File: src/rtl/clock_divider_bank.sv
// clock_divider_bank
// Multi-channel programmable clock divider. Each channel counts enabled
// system-clock edges modulo its divisor D and produces a registered divided
// clock (low for D-H cycles, high for H cycles) plus a one-cycle tick at the
// start of every period. New settings are held in a shadow register and move
// into the active set only on a period boundary, so no runt pulse can occur.
//
// Ports:
//   i_SYS_CLOCK     system clock, all logic on the rising edge
//   i_RESET         asynchronous active-high reset
//   i_ENABLE        per-channel run enable
//   i_LOAD          one-cycle strobe writing the shadow settings of one channel
//   i_LOAD_CHANNEL  channel targeted by i_LOAD (out-of-range index is ignored)
//   i_DIVISOR       new period in cycles (clamped to >= 2)
//   i_HIGH_COUNT    new high time in cycles (clamped to [1, D-1])
//   o_CLOCK         registered divided clock per channel
//   o_TICK          registered period-start pulse per channel
//   o_PENDING       per channel: a shadow update awaits a period boundary
module clock_divider_bank #(
  parameter int CHANNELS      = 4,
  parameter int WIDTH         = 16,
  parameter int RESET_DIVISOR = 2,
  parameter int RESET_HIGH    = 1,
  parameter int IDX_W         = (CHANNELS > 1) ? $clog2(CHANNELS) : 1
) (
  input  logic                i_SYS_CLOCK,
  input  logic                i_RESET,
  input  logic [CHANNELS-1:0] i_ENABLE,
  input  logic                i_LOAD,
  input  logic [IDX_W-1:0]    i_LOAD_CHANNEL,
  input  logic [WIDTH-1:0]    i_DIVISOR,
  input  logic [WIDTH-1:0]    i_HIGH_COUNT,
  output logic [CHANNELS-1:0] o_CLOCK,
  output logic [CHANNELS-1:0] o_TICK,
  output logic [CHANNELS-1:0] o_PENDING
);

  localparam logic [WIDTH-1:0] RST_D = WIDTH'(RESET_DIVISOR);
  localparam logic [WIDTH-1:0] RST_H = WIDTH'(RESET_HIGH);

  // Divisors below 2 cannot produce a toggling output; force them to 2.
  function automatic logic [WIDTH-1:0] clamp_div(input logic [WIDTH-1:0] d);
    logic [WIDTH-1:0] r;
    if (d < WIDTH'(2)) begin
      r = WIDTH'(2);
    end else begin
      r = d;
    end
    return r;
  endfunction

  // High time limited to [1, d_c-1] so the low phase D-H is at least one cycle.
  function automatic logic [WIDTH-1:0] clamp_high(input logic [WIDTH-1:0] d_c,
                                                   input logic [WIDTH-1:0] h);
    logic [WIDTH-1:0] max_h;
    logic [WIDTH-1:0] r;
    max_h = d_c - WIDTH'(1);
    if (h == WIDTH'(0)) begin
      r = WIDTH'(1);
    end else if (h > max_h) begin
      r = max_h;
    end else begin
      r = h;
    end
    return r;
  endfunction

  logic [WIDTH-1:0] new_d;
  logic [WIDTH-1:0] new_h;

  // Clamped load values, shared by all channels.
  always_comb begin
    new_d = clamp_div(i_DIVISOR);
    new_h = clamp_high(new_d, i_HIGH_COUNT);
  end

  for (genvar c = 0; c < CHANNELS; c++) begin : g_ch
    logic [WIDTH-1:0] cnt_r, act_d_r, act_h_r, sh_d_r, sh_h_r;
    logic             pend_r, clk_r, tick_r;
    logic [WIDTH-1:0] nxt_cnt, nxt_act_d, nxt_act_h, nxt_sh_d, nxt_sh_h;
    logic             nxt_pend, nxt_clk, nxt_tick;
    logic             load_hit, wrap;

    // Next-state logic for one channel: count, shadow handling and outputs.
    always_comb begin
      load_hit  = i_LOAD && (i_LOAD_CHANNEL == IDX_W'(c));
      wrap      = (cnt_r == (act_d_r - WIDTH'(1)));
      nxt_cnt   = cnt_r;
      nxt_act_d = act_d_r;
      nxt_act_h = act_h_r;
      nxt_sh_d  = sh_d_r;
      nxt_sh_h  = sh_h_r;
      nxt_pend  = pend_r;
      nxt_clk   = 1'b0;
      nxt_tick  = 1'b0;
      if (!i_ENABLE[c]) begin
        // Idle channel: settings take effect at once, outputs held low.
        nxt_cnt  = {WIDTH{1'b0}};
        nxt_pend = 1'b0;
        if (load_hit) begin
          nxt_act_d = new_d;
          nxt_act_h = new_h;
          nxt_sh_d  = new_d;
          nxt_sh_h  = new_h;
        end else begin
          nxt_act_d = sh_d_r;
          nxt_act_h = sh_h_r;
        end
      end else begin
        if (load_hit) begin
          nxt_sh_d = new_d;
          nxt_sh_h = new_h;
        end else begin
          nxt_sh_d = sh_d_r;
          nxt_sh_h = sh_h_r;
        end
        if (wrap) begin
          // Period boundary: the latest settings (including a load on this
          // very edge) govern the period that starts here.
          nxt_cnt   = {WIDTH{1'b0}};
          nxt_act_d = nxt_sh_d;
          nxt_act_h = nxt_sh_h;
          nxt_pend  = 1'b0;
        end else begin
          nxt_cnt  = cnt_r + WIDTH'(1);
          nxt_pend = pend_r | load_hit;
        end
        nxt_clk  = (nxt_cnt >= (nxt_act_d - nxt_act_h));
        nxt_tick = (nxt_cnt == {WIDTH{1'b0}});
      end
    end

    // Channel state and registered outputs.
    always_ff @(posedge i_SYS_CLOCK or posedge i_RESET) begin
      if (i_RESET) begin
        cnt_r   <= {WIDTH{1'b0}};
        act_d_r <= RST_D;
        act_h_r <= RST_H;
        sh_d_r  <= RST_D;
        sh_h_r  <= RST_H;
        pend_r  <= 1'b0;
        clk_r   <= 1'b0;
        tick_r  <= 1'b0;
      end else begin
        cnt_r   <= nxt_cnt;
        act_d_r <= nxt_act_d;
        act_h_r <= nxt_act_h;
        sh_d_r  <= nxt_sh_d;
        sh_h_r  <= nxt_sh_h;
        pend_r  <= nxt_pend;
        clk_r   <= nxt_clk;
        tick_r  <= nxt_tick;
      end
    end

    assign o_CLOCK[c]   = clk_r;
    assign o_TICK[c]    = tick_r;
    assign o_PENDING[c] = pend_r;
  end

endmodule
File: config.mk
export PLATFORM = asap7
export DESIGN_NAME = clock_divider_bank
export DESIGN_NICKNAME = d
export VERILOG_FILES = /design/src/rtl/clock_divider_bank.sv
export SDC_FILE = /design/constraint.sdc
export NUM_CORES = 1
export LEC_CHECK = 0
export BUFFER_PORTS_ARGS = -buffer_cell BUFx2_ASAP7_75t_R
export CORE_MARGIN = 1
export CORE_UTILIZATION = 69
export CORNER = WC
export CTS_CLUSTER_DIAMETER = 10
export DETAILED_ROUTE_END_ITERATION = 16
export PLACE_DENSITY = 0.89
export SLEW_MARGIN = 20
export SYNTH_ARGS = -nofsm -noshare
export SYNTH_HDL_FRONTEND = slang
export SYNTH_SLANG_ARGS = --single-unit
File: constraint.sdc
# times in ps, capacitances in fF
create_clock -name i_SYS_CLOCK -period 4100 [get_ports i_SYS_CLOCK]
set_clock_uncertainty 10 [all_clocks]
set_input_delay 820 -clock i_SYS_CLOCK [delete_from_list [all_inputs] [get_ports i_SYS_CLOCK]]
set_output_delay 820 -clock i_SYS_CLOCK [all_outputs]
set_load 3 [all_outputs]
==> results.ini, run 1 <==
[run_status]
outcome = completed

[drt]
avgRoutedWirePerCell_um = 2.57
drt_iter0_drc = 833
viasPerCell = 8.55
drc = 0
drt_wl_total_um = 8770
drtAntennaViolNets = 0
vias = 29100
drt-pass1-iter-count = 6

[yosys]
synth_top_cell_by_area = DFFASRHQNx1
synth_cell_types = 56
yosysTopAreaCellShare_pct = 31.5
syn_inst = 3034
ys_seq_area_share_pct = 31.5
yosysMostFrequentCell = DFFASRHQNx1
synthTopCellsByCount = DFFASRHQNx1 (332), NAND2x1 (290), AO21x1 (238), OA21x2 (235), BUFx2 (230)
async_flop_share_pct = 100
ys_top_cells_by_area = DFFASRHQNx1 (32%), NAND2x1 (6.4%), OA21x2 (6.0%)
syn_area_per_cell_um2 = 0.132
ys.flop_type = DFFASRHQNx1
synth-seq-cells = 332
syn-cell-area_um2 = 399
synth_warnings = 1

[clocking]
cts_setup_buffers = 0
clock_sinks = 332
cts_made_buffers = 22
clock_latency_ps = 139
cts_hold_buf = 0
h-tree-depth = 1
cts_resized = 0
path_clk_slew_ps = 22
cts_tree = done
root_buffer = BUFx8
cts.path.max_buffers = 3

[layout]
syn_to_final_growth_pct = 4.12
fillerInstances = 2797
layout.nets = 3263
layout.cells.non_filler = 3409
drive_gt1_share_pct = 31.8
num_antenna_cells = 0

[critical_path]
end_kind = register
path_class = primary input to register
cp_data_arrival_time_ps = 2178
cp-start-kind = primary input
critical_path_required_ps = 4185
path_max_fanout = 16

[sta]
finalCritPeriodShare_pct = 51.1
finalSetupViolCount = 0
hold_viol_final = 0
rsz0062_at_grt = no
holdWs_ps = 75.0
slew-limit-headroom_pct = 24.9
max_freq_ghz = 0.478
tns_ps = 0
maxSlewViolCount = 0
tightest_slew_ps = 240
timing.final.crit_period_ps = 2093

[job]
max_cap_violations = 0

[die]
core_um2 = 570
die_w_um = 26.1
fp.dieH_um = 26.1
die_area_um2 = 679
io_pins = 53
rows = 88
start_util_pct = 70.1

[place]
place_congestion = 0.653
dpl.cell_count = 3368
dp_hpwl_um = 6540
portBuffers = 52

[power_and_ir_drop]
power_density_nw_per_um2 = 675
leakage_uw = 4.01
ir_drop_v = 0.000320

[grt]
grt-ovfl-total = 0
grt_max_degree = 71
grt_pass1_wl_um = 13500
track_usage_pct = 15.2
grt_pass1_vias = 25800

[worst_hold_path]
hold_class = register to register

cell type report:
class / instances / area (um2) / area share, %
sequential: 332 / 126 / 30.3
multi-input combinational: 2277 / 246 / 59.2
tie: 332 / 14.5 / 3.49
clock inverter: 9 / 1.74 / 0.417
timing repair buffer: 81 / 6.79 / 1.63
tap: 176 / 5.13 / 1.23
clock buffer: 30 / 8.18 / 1.97
inverter: 172 / 7.57 / 1.82
cell families (layout without fill, tap and decap cells):
group	after synthesis	in the layout	synth area share [%]
xor+xnor	253	253	10.2
buf+inv	424	292	6.87
compound gates	792	792	22.6
flops	332	332	31.5
fa+ha+maj	60	60	2.05
simple gates	1172	1172	26.8
other cells	1	332	0.0110
layout by cell type (no fill, tap or decap), types with 47 or more instances in the layout:
master and n:
OR2x2 79, XOR2x2 101, INVx1 171, OR4x1 47
AND3x1 167, DFFASRHQNx1 332, OA21x2 235, AO21x1 238
XNOR2x2 148, TIEHIx1 332, OAI21x1 79, MAJx2 56
OR3x1 136, AOI21x1 48, BUFx2 67, NOR2x1 201
NAND2x1 290, AND2x2 152
through the flow:
step / worst slack (ps) / area [um2] / power (uW) / util [%]
floorplan: 1218 / 414 / 209 / -
global placement: 1922 / 405 / 214 / 71.1
detailed placement: 1908 / 405 / 217 / 71.1
CTS: 2040 / 415 / 279 / 72.8
global route: 1981 / 416 / 289 / 73.0
finish: 2007 / 416 / 281 / 73.0
sequential cells by signal, indices dropped and copies added, names as in the netlist:
signal,flops
g_ch.pend_r,4
g_ch.sh_d_r,64
g_ch.act_h_r,64
g_ch.sh_h_r,64
g_ch.clk_r,4
g_ch.act_d_r,64
g_ch.cnt_r,64
g_ch.tick_r,4
critical path, cell delays in order:
cell and delay (ps):
BUFx2 53, OR4x1 105, INVx1 66, AO21x1 71, OA211x2 65, MAJx2 46
MAJx2 46, OAI21x1 92, AO221x2 103, AOI211x1 51, OR4x1 77, AND2x2 40
FAx1 127, AND3x1 57, AO21x1 29, AOI22x1 17, OA22x2 44, MAJx2 46
MAJx2 42, OA21x2 38, OA31x2 36, OR3x1 46, AND4x1 32, NOR3x1 19
path summary, 6_finish.rpt:
check                                         from                   to  slack [ps]  cells past startpoint
max in group asynchronous                  i_RESET    g_ch[0].sh_d_r[1]        2980                      5
worst min-delay path             g_ch[0].sh_d_r[1]    g_ch[0].sh_d_r[1]          75                      1
worst max register to register  g_ch[3].act_d_r[4]        g_ch[3].clk_r        2628                     22
worst min register to register   g_ch[0].sh_d_r[1]    g_ch[0].sh_d_r[1]          75                      1
worst max-delay path                  i_DIVISOR[4]        g_ch[0].clk_r        2007                     24
min in group asynchronous                  i_RESET  g_ch[0].act_h_r[13]         684                      2
routing by layer:
metal	vias up	wire length (um)	GRT usage, %
M1	10400	-	-
M2	15900	2720	35.0
M3	2498	4380	31.7
M4	272	1270	3.70
M5	32	368	3.94
M6	2	29	0.240
M7	-	0	0
power breakdown:
group,switching (uW),internal [uW]
clock,28.5,33.9
sequential,9.98,73.8
combinational,62.1,68.4
total,101,176
(Power assumes the default switching activity.)
==> run 2: changes to the inputs <==
Settings changed: CORE_UTILIZATION 69 to 58, PLACE_DENSITY 0.89 to 0.8.
Clock period 4100 ps to 1880 ps, I/O delays scaled along.
==> run 2 against run 1 <==
Non-clock buffer count is 2 lower. Utilization shrank 11 points. Setup slack lost 1800 ps. First-iteration DRC count down 2.8%. Die area rose by 17%. Final area is 0.60% higher. Critical path depth did not move. Combinational power is 110% higher. Routed wire length is 1.6% higher. Critical path type unchanged.
==> results.ini, run 2 (same netlist as run 1, synthesis figures left out) <==
[run_status]
outcome = completed

[drt]
m2_length_um = 2960  ; +8.9%
drt-pass1-iter-count = 4  ; -2
vias = 28900  ; -0.88%
dr_wl_m4_um = 1130  ; -11%
drtAntennaViolNets = 0  ; unchanged
drc = 0  ; unchanged
viasPerCell = 8.31  ; -2.8%
avgRoutedWirePerCell_um = 2.56  ; -0.37%
drt_iter0_drc = 810  ; -2.8%
top_layer_used = M6
drt_wl_total_um = 8910  ; +1.6%
m3_length_um = 4480  ; +2.4%

[critical_path]
cp_data_arrival_time_ps = 1742  ; -436 ps
worst_path_max_delay_cell = FAx1
path_max_fanout = 17  ; +1
end_kind = register
path_class = primary input to register
critical_path_required_ps = 1972  ; -2213 ps
crit_chain = BUFx2 -> OR4x1 -> OR3x1 -> OR4x1 -> AOI21x1 -> XNOR2x1 -> AND4x1 -> OA21x2 -> OA22x2 -> AOI211x1 -> OR4x1 -> AND2x2 -> FAx1 -> AND2x2 -> AO21x1 -> AOI22x1 -> OA22x2 -> MAJx2 -> MAJx2 -> OA21x2 -> OA31x2 -> OR3x1 -> AND4x1 -> NOR3x1
crit_path_frequent_cell = OR4x1
reg2reg_from = g_ch[2].act_d_r[1]
max_stage_delay_ps = 139  ; +12 ps
cp-start-kind = primary input
startpoint = i_DIVISOR[4]

[layout]
layout_common_cells = DFFASRHQNx1 (332), TIEHIx1 (332), NAND2x1 (290)
fin_area_um2 = 418  ; +0.60%
num_antenna_cells = 0  ; unchanged
layout.nets = 3263  ; unchanged
syn_to_final_growth_pct = 4.75
fillerInstances = 3526  ; +26%
drive_gt1_share_pct = 31.9  ; +0.063 points

[place]
pre_cts_slack_ps = 114  ; -1794 ps
place_congestion = 0.646  ; -1.1%
portBuffers = 52  ; unchanged
dp_hpwl_um = 6650  ; +1.8%
placed_area_um2 = 407  ; +0.50%

[die]
io_pins = 53  ; unchanged
fp.dieH_um = 28.2  ; +8.4%
die_w_um = 28.2  ; +8.4%
core_um2 = 679  ; +19%
rows = 96  ; +9.1%
start_util_pct = 58.8  ; -11 points
die_area_um2 = 797  ; +17%

[clocking]
cts.path.max_buffers = 3  ; unchanged
cts_made_buffers = 24  ; +9.1%
path_clk_slew_ps = 22  ; about the same
cts_setup_buffers = 0  ; unchanged
root_buffer = BUFx8
clock_latency_ps = 141  ; +2 ps
cts_hold_buf = 0  ; unchanged
clock_sinks = 332  ; unchanged
cts_tree = done
cts_resized = 0  ; unchanged
h-tree-depth = 1  ; unchanged

[sta]
finalCritPeriodShare_pct = 87.8
finalSetupViolCount = 0  ; unchanged
tns_ps = 0  ; unchanged
hold_viol_final = 0  ; unchanged
maxSlewViolCount = 0  ; unchanged
max_freq_ghz = 0.606
tightest_slew_ps = 247  ; +6.45 ps
slew-limit-headroom_pct = 22.8  ; -2.0 points
rsz0062_at_grt = no
fin_ws_ps = 229  ; -1777 ps
holdWs_ps = 74.4  ; -0.604 ps
timing.final.crit_period_ps = 1651

[grt]
track_usage_pct = 13.1  ; -2.1 points
grt_pass1_wl_um = 13600  ; +1.5%
grt_max_degree = 91  ; +28%
grt_pass1_vias = 25400  ; -1.3%
grt-ovfl-total = 0  ; unchanged

[worst_hold_path]
hold_path_startpoint = g_ch[0].sh_d_r[1]
hold_class = register to register

[power_and_ir_drop]
ir_drop_v = 0.000767  ; +140%
leakage_uw = 4.02  ; +0.26%
power_density_nw_per_um2 = 1480  ; +120%

[job]
max_cap_violations = 0  ; unchanged

## run 2: changes by cell type in the layout (fill, tap and decap cells not counted), moves of 2 or more
cell    delta
BUFx8      +3
BUFx3      -5
INVx4      -2
BUFx2      +3
BUFx10     -4
INVx6      +2
BUFx6f     +2
## run 2: path summary, 6_finish.rpt
check,to,slack [ps],cells after the start
setup reg to reg,g_ch[2].clk_r,413,21
min in group asynchronous,g_ch[3].act_d_r[0],271,2
max in group asynchronous,g_ch[1].sh_h_r[0],1167,4
setup / recovery,g_ch[0].clk_r,229,24
hold / removal,g_ch[0].sh_d_r[1],74,1
hold reg to reg,g_ch[0].sh_d_r[1],74,1
## run 2: per-stage QoR
| stage | cells | total power, uW | utilization (%) |
|---|---|---|---|
| 2_1_floorplan | 3365 | 449 | - |
| 3_3_place_gp | 3433 | 464 | 60.0 |
| 3_5_place_dp | 3433 | 469 | 60.0 |
| 4_1_cts | 3477 | 615 | 61.6 |
| 5_1_grt | 3477 | 636 | 61.6 |
| 6_report | 3477 | 617 | 61.6 |
## run 2: worst max-delay path: cells and delay by family
kind | cells | cell delay [ps]
AOI/OAI and AO/OA | 9 | 415
xor gates and xnor gates | 1 | 44
adders and majority gates | 3 | 229
buffers and inverters | 1 | 49
and+or+nand+nor | 10 | 616
## run 2: report_power, final
group	total (uW)	switching [uW]	internal [uW]
combinational	287	135	149
clock	147	67.7	79.0
sequential	183	21.5	161
total	617	225	389
## run 2: cell type report
cell class,count,area (um2),share of cell area (%)
tie,332,14.5,3.47
tap,241,7.03,1.68
sequential,332,126,30.1
clock inverter,12,2.42,0.579
inverter,172,7.60,1.82
clock buffer,32,8.60,2.06
timing repair buffer,79,6.27,1.50
multi-input combinational,2277,246,58.8
## run 2: per-layer routing
| metal | track usage (%) | vias to the layer above |
|---|---|---|
| M1 | - | 10400 |
| M2 | 30.7 | 16100 |
| M3 | 27.2 | 2119 |
| M4 | 2.88 | 206 |
| M5 | 3.14 | 6 |
| M6 | 0 | 0 |
| M7 | 0 | - |
==> run 3: changes to the inputs <==
Settings changed: ABC_AREA set to 1.
==> run 3 against run 2 <==
Combinational power grew 37%. Routed wire length grew 26%. Die area grew 23%. Utilization grew 0.24 points. Non-clock buffer count grew 18. Critical endpoint unchanged. Highest routed layer unchanged.
==> results.ini, run 3 <==
[drt]
drt_iter0_drc = 574  ; -29%
drc = 0  ; unchanged
drt_wl_total_um = 11300  ; +26%
vias = 36300  ; +26%
m2_length_um = 3880  ; +31%
drtAntennaViolNets = 0  ; unchanged
m3_length_um = 5750  ; +28%
dr_wl_m4_um = 1380  ; +22%
viasPerCell = 7.47  ; -10%
avgRoutedWirePerCell_um = 2.31  ; -9.7%
drt-pass1-iter-count = 4  ; unchanged

[sta]
max_freq_ghz = 0.621  ; +2.6%
finalCritPeriodShare_pct = 85.6  ; -2.2 points
slew-limit-headroom_pct = 25.8  ; +3.0 points
timing.final.crit_period_ps = 1609  ; -41.3 ps
tns_ps = 0  ; unchanged
tightest_slew_ps = 237  ; -9.47 ps
rsz0062_at_grt = no
finalSetupViolCount = 0  ; unchanged
hold_viol_final = 0  ; unchanged
maxSlewViolCount = 0  ; unchanged

[run_status]
outcome = completed

[place]
dp_hpwl_um = 8980  ; +35%
place_congestion = 0.621  ; -3.9%
portBuffers = 52  ; unchanged
dpl.cell_count = 4813  ; +40%
placed_area_um2 = 515  ; +26%

[layout]
drive_gt1_share_pct = 17.3  ; -15 points
fin_area_um2 = 527  ; +26%
multi_input_area_um2 = 329  ; +34%
postLayoutCoreUtil_pct = 61.8  ; +0.24 points
final_common_cell = INVx1
layout_common_cells = INVx1 (636), NAND2x1 (613), NOR2x1 (525)
fillerInstances = 4697  ; +33%
layout.cells.non_filler = 4860  ; +40%
seq_area_um2 = 126  ; unchanged
num_antenna_cells = 0  ; unchanged
syn_to_final_growth_pct = 5.93
layout.nets = 4616  ; +41%

[yosys]
synthTopCellsByCount = INVx1 (640), NAND2x1 (613), NOR2x1 (525), OAI21x1 (501), AOI21x1 (348)
syn-cell-area_um2 = 497  ; +25%
synth_top_cell_by_area = DFFASRHQNx1
yosysMostFrequentCell = INVx1
yosysTopAreaCellShare_pct = 25.3  ; -6.2 points
ys_top_cells_by_area = DFFASRHQNx1 (25%), OAI21x1 (12%), NAND2x1 (11%)
synth_cell_types = 43  ; -23%
syn_inst = 4264  ; +41%
ys.flop_type = DFFASRHQNx1
synth_warnings = 1  ; unchanged
synth-seq-cells = 332  ; unchanged
async_flop_share_pct = 100  ; unchanged
syn_area_per_cell_um2 = 0.117  ; -11%
ys_seq_area_share_pct = 25.3  ; -6.2 points

[clocking]
cts.path.max_buffers = 3  ; unchanged
cts_resized = 0  ; unchanged
cts_hold_buf = 0  ; unchanged
cts_tree = done
clock_sinks = 332  ; unchanged
cts_setup_buffers = 0  ; unchanged
clock_latency_ps = 143  ; +2 ps
path_clk_slew_ps = 23  ; about the same
root_buffer = BUFx8
cts_made_buffers = 25  ; +4.2%
h-tree-depth = 1  ; unchanged

[worst_hold_path]
hold_depth = 1  ; unchanged
hold_class = register to register
hold_path_startpoint = g_ch[1].sh_h_r[15]
worstHoldEndpoint = g_ch[1].sh_h_r[15]

[critical_path]
path_max_fanout = 22  ; +5
path_class = primary input to register
cp_data_arrival_time_ps = 1695  ; -47 ps
crit_path_frequent_cell = NOR2x1
startpoint = i_DIVISOR[3]
max_stage_delay_ps = 102  ; -37 ps
cp-start-kind = primary input
rr_worst_depth = 34  ; +62%
r2r-end = g_ch[1].clk_r
worst_path_max_delay_cell = OAI21x1
r2r_setup_slack_ps = 377  ; -36 ps
reg2reg_from = g_ch[1].act_d_r[0]
end_kind = register
critical_path_required_ps = 1966  ; -6 ps

[die]
core_um2 = 852  ; +25%
rows = 108  ; +13%
die_w_um = 31.3  ; +11%
start_util_pct = 58.4  ; -0.43 points
fp.dieH_um = 31.3  ; +11%
die_area_um2 = 979  ; +23%
io_pins = 53  ; unchanged

[job]
max_cap_violations = 0  ; unchanged

[grt]
grt_max_degree = 72  ; -21%
grt_pass1_vias = 32400  ; +28%
grt-ovfl-total = 0  ; unchanged
track_usage_pct = 13.8  ; +0.71 points
grt_pass1_wl_um = 17300  ; +27%

[power_and_ir_drop]
leakage_uw = 4.94  ; +23%
power_density_nw_per_um2 = 1370  ; -7.4%
power.total_uw = 721  ; +17%
ir_drop_v = 0.000742  ; -3.3%

## run 3: cell types whose count changed after synthesis, sizes merged, moves of 120 or more
| cell | change |
|---|---|
| AOI21 | +300 |
| INV | +492 |
| OA21 | -120 |
| NOR2 | +342 |
| XNOR2 | -137 |
| NAND2 | +363 |
| OAI21 | +422 |
## run 3: worst max-delay path: cells and delay by family
kind / cells / cell delay (ps)
and+or+nand+nor: 15 / 519
AOI/OAI and AO/OA: 12 / 432
buffers and inverters: 7 / 289
xor gates and xnor gates: 1 / 61
## run 3: how the worst max path moves through the flow
stage	endpoint	slack [ps]	cells after the start
floorplan	g_ch[3].clk_r	351	33
global placement	g_ch[0].clk_r	168	35
detailed placement	g_ch[0].clk_r	147	35
CTS	g_ch[0].clk_r	292	35
global route	g_ch[1].clk_r	230	33
finish	g_ch[0].clk_r	271	35
## run 3: per-stage QoR
stage / hold WS [ps] / setup slack [ps]
3_5_place_dp: 75.1 / 147
5_1_grt: 80.3 / 230
2_1_floorplan: 71.6 / 351
6_report: 74.9 / 271
3_3_place_gp: 74.5 / 168
4_1_cts: 75.1 / 292
## run 3: final cells by class
type                    instances  area share (%)
multi-input cells            3119            62.5
flip-flops and latches        332            23.9
inverters                     664            5.62
tie cells                     332            2.76
clock buffers                  32            1.63
repair buffers                 97            1.50
well taps                     271            1.50
clock inverters                13           0.573
## run 3: cell families after synthesis
family	synth area share (%)
flops	25.3
xor+xnor	4.97
simple gates	34.3
other cells	0.00880
fa+ha+maj	0.454
compound gates	26.5
buf+inv	8.45
## run 3: power breakdown
part / switching (uW) / internal (uW) / leakage (uW)
Clock: 70.6 / 79.9 / 0.216
Combinational: 243 / 145 / 3.97
Sequential: 18.2 / 159 / 0.756
## run 3: routing by layer
layer  part of all wire [%]  global-route usage [%]
M7                        0                       0
M5                      2.0                    1.94
M2                       34                    32.6
M3                       51                    29.5
M4                       12                    2.91
M6                     0.12                  0.0768
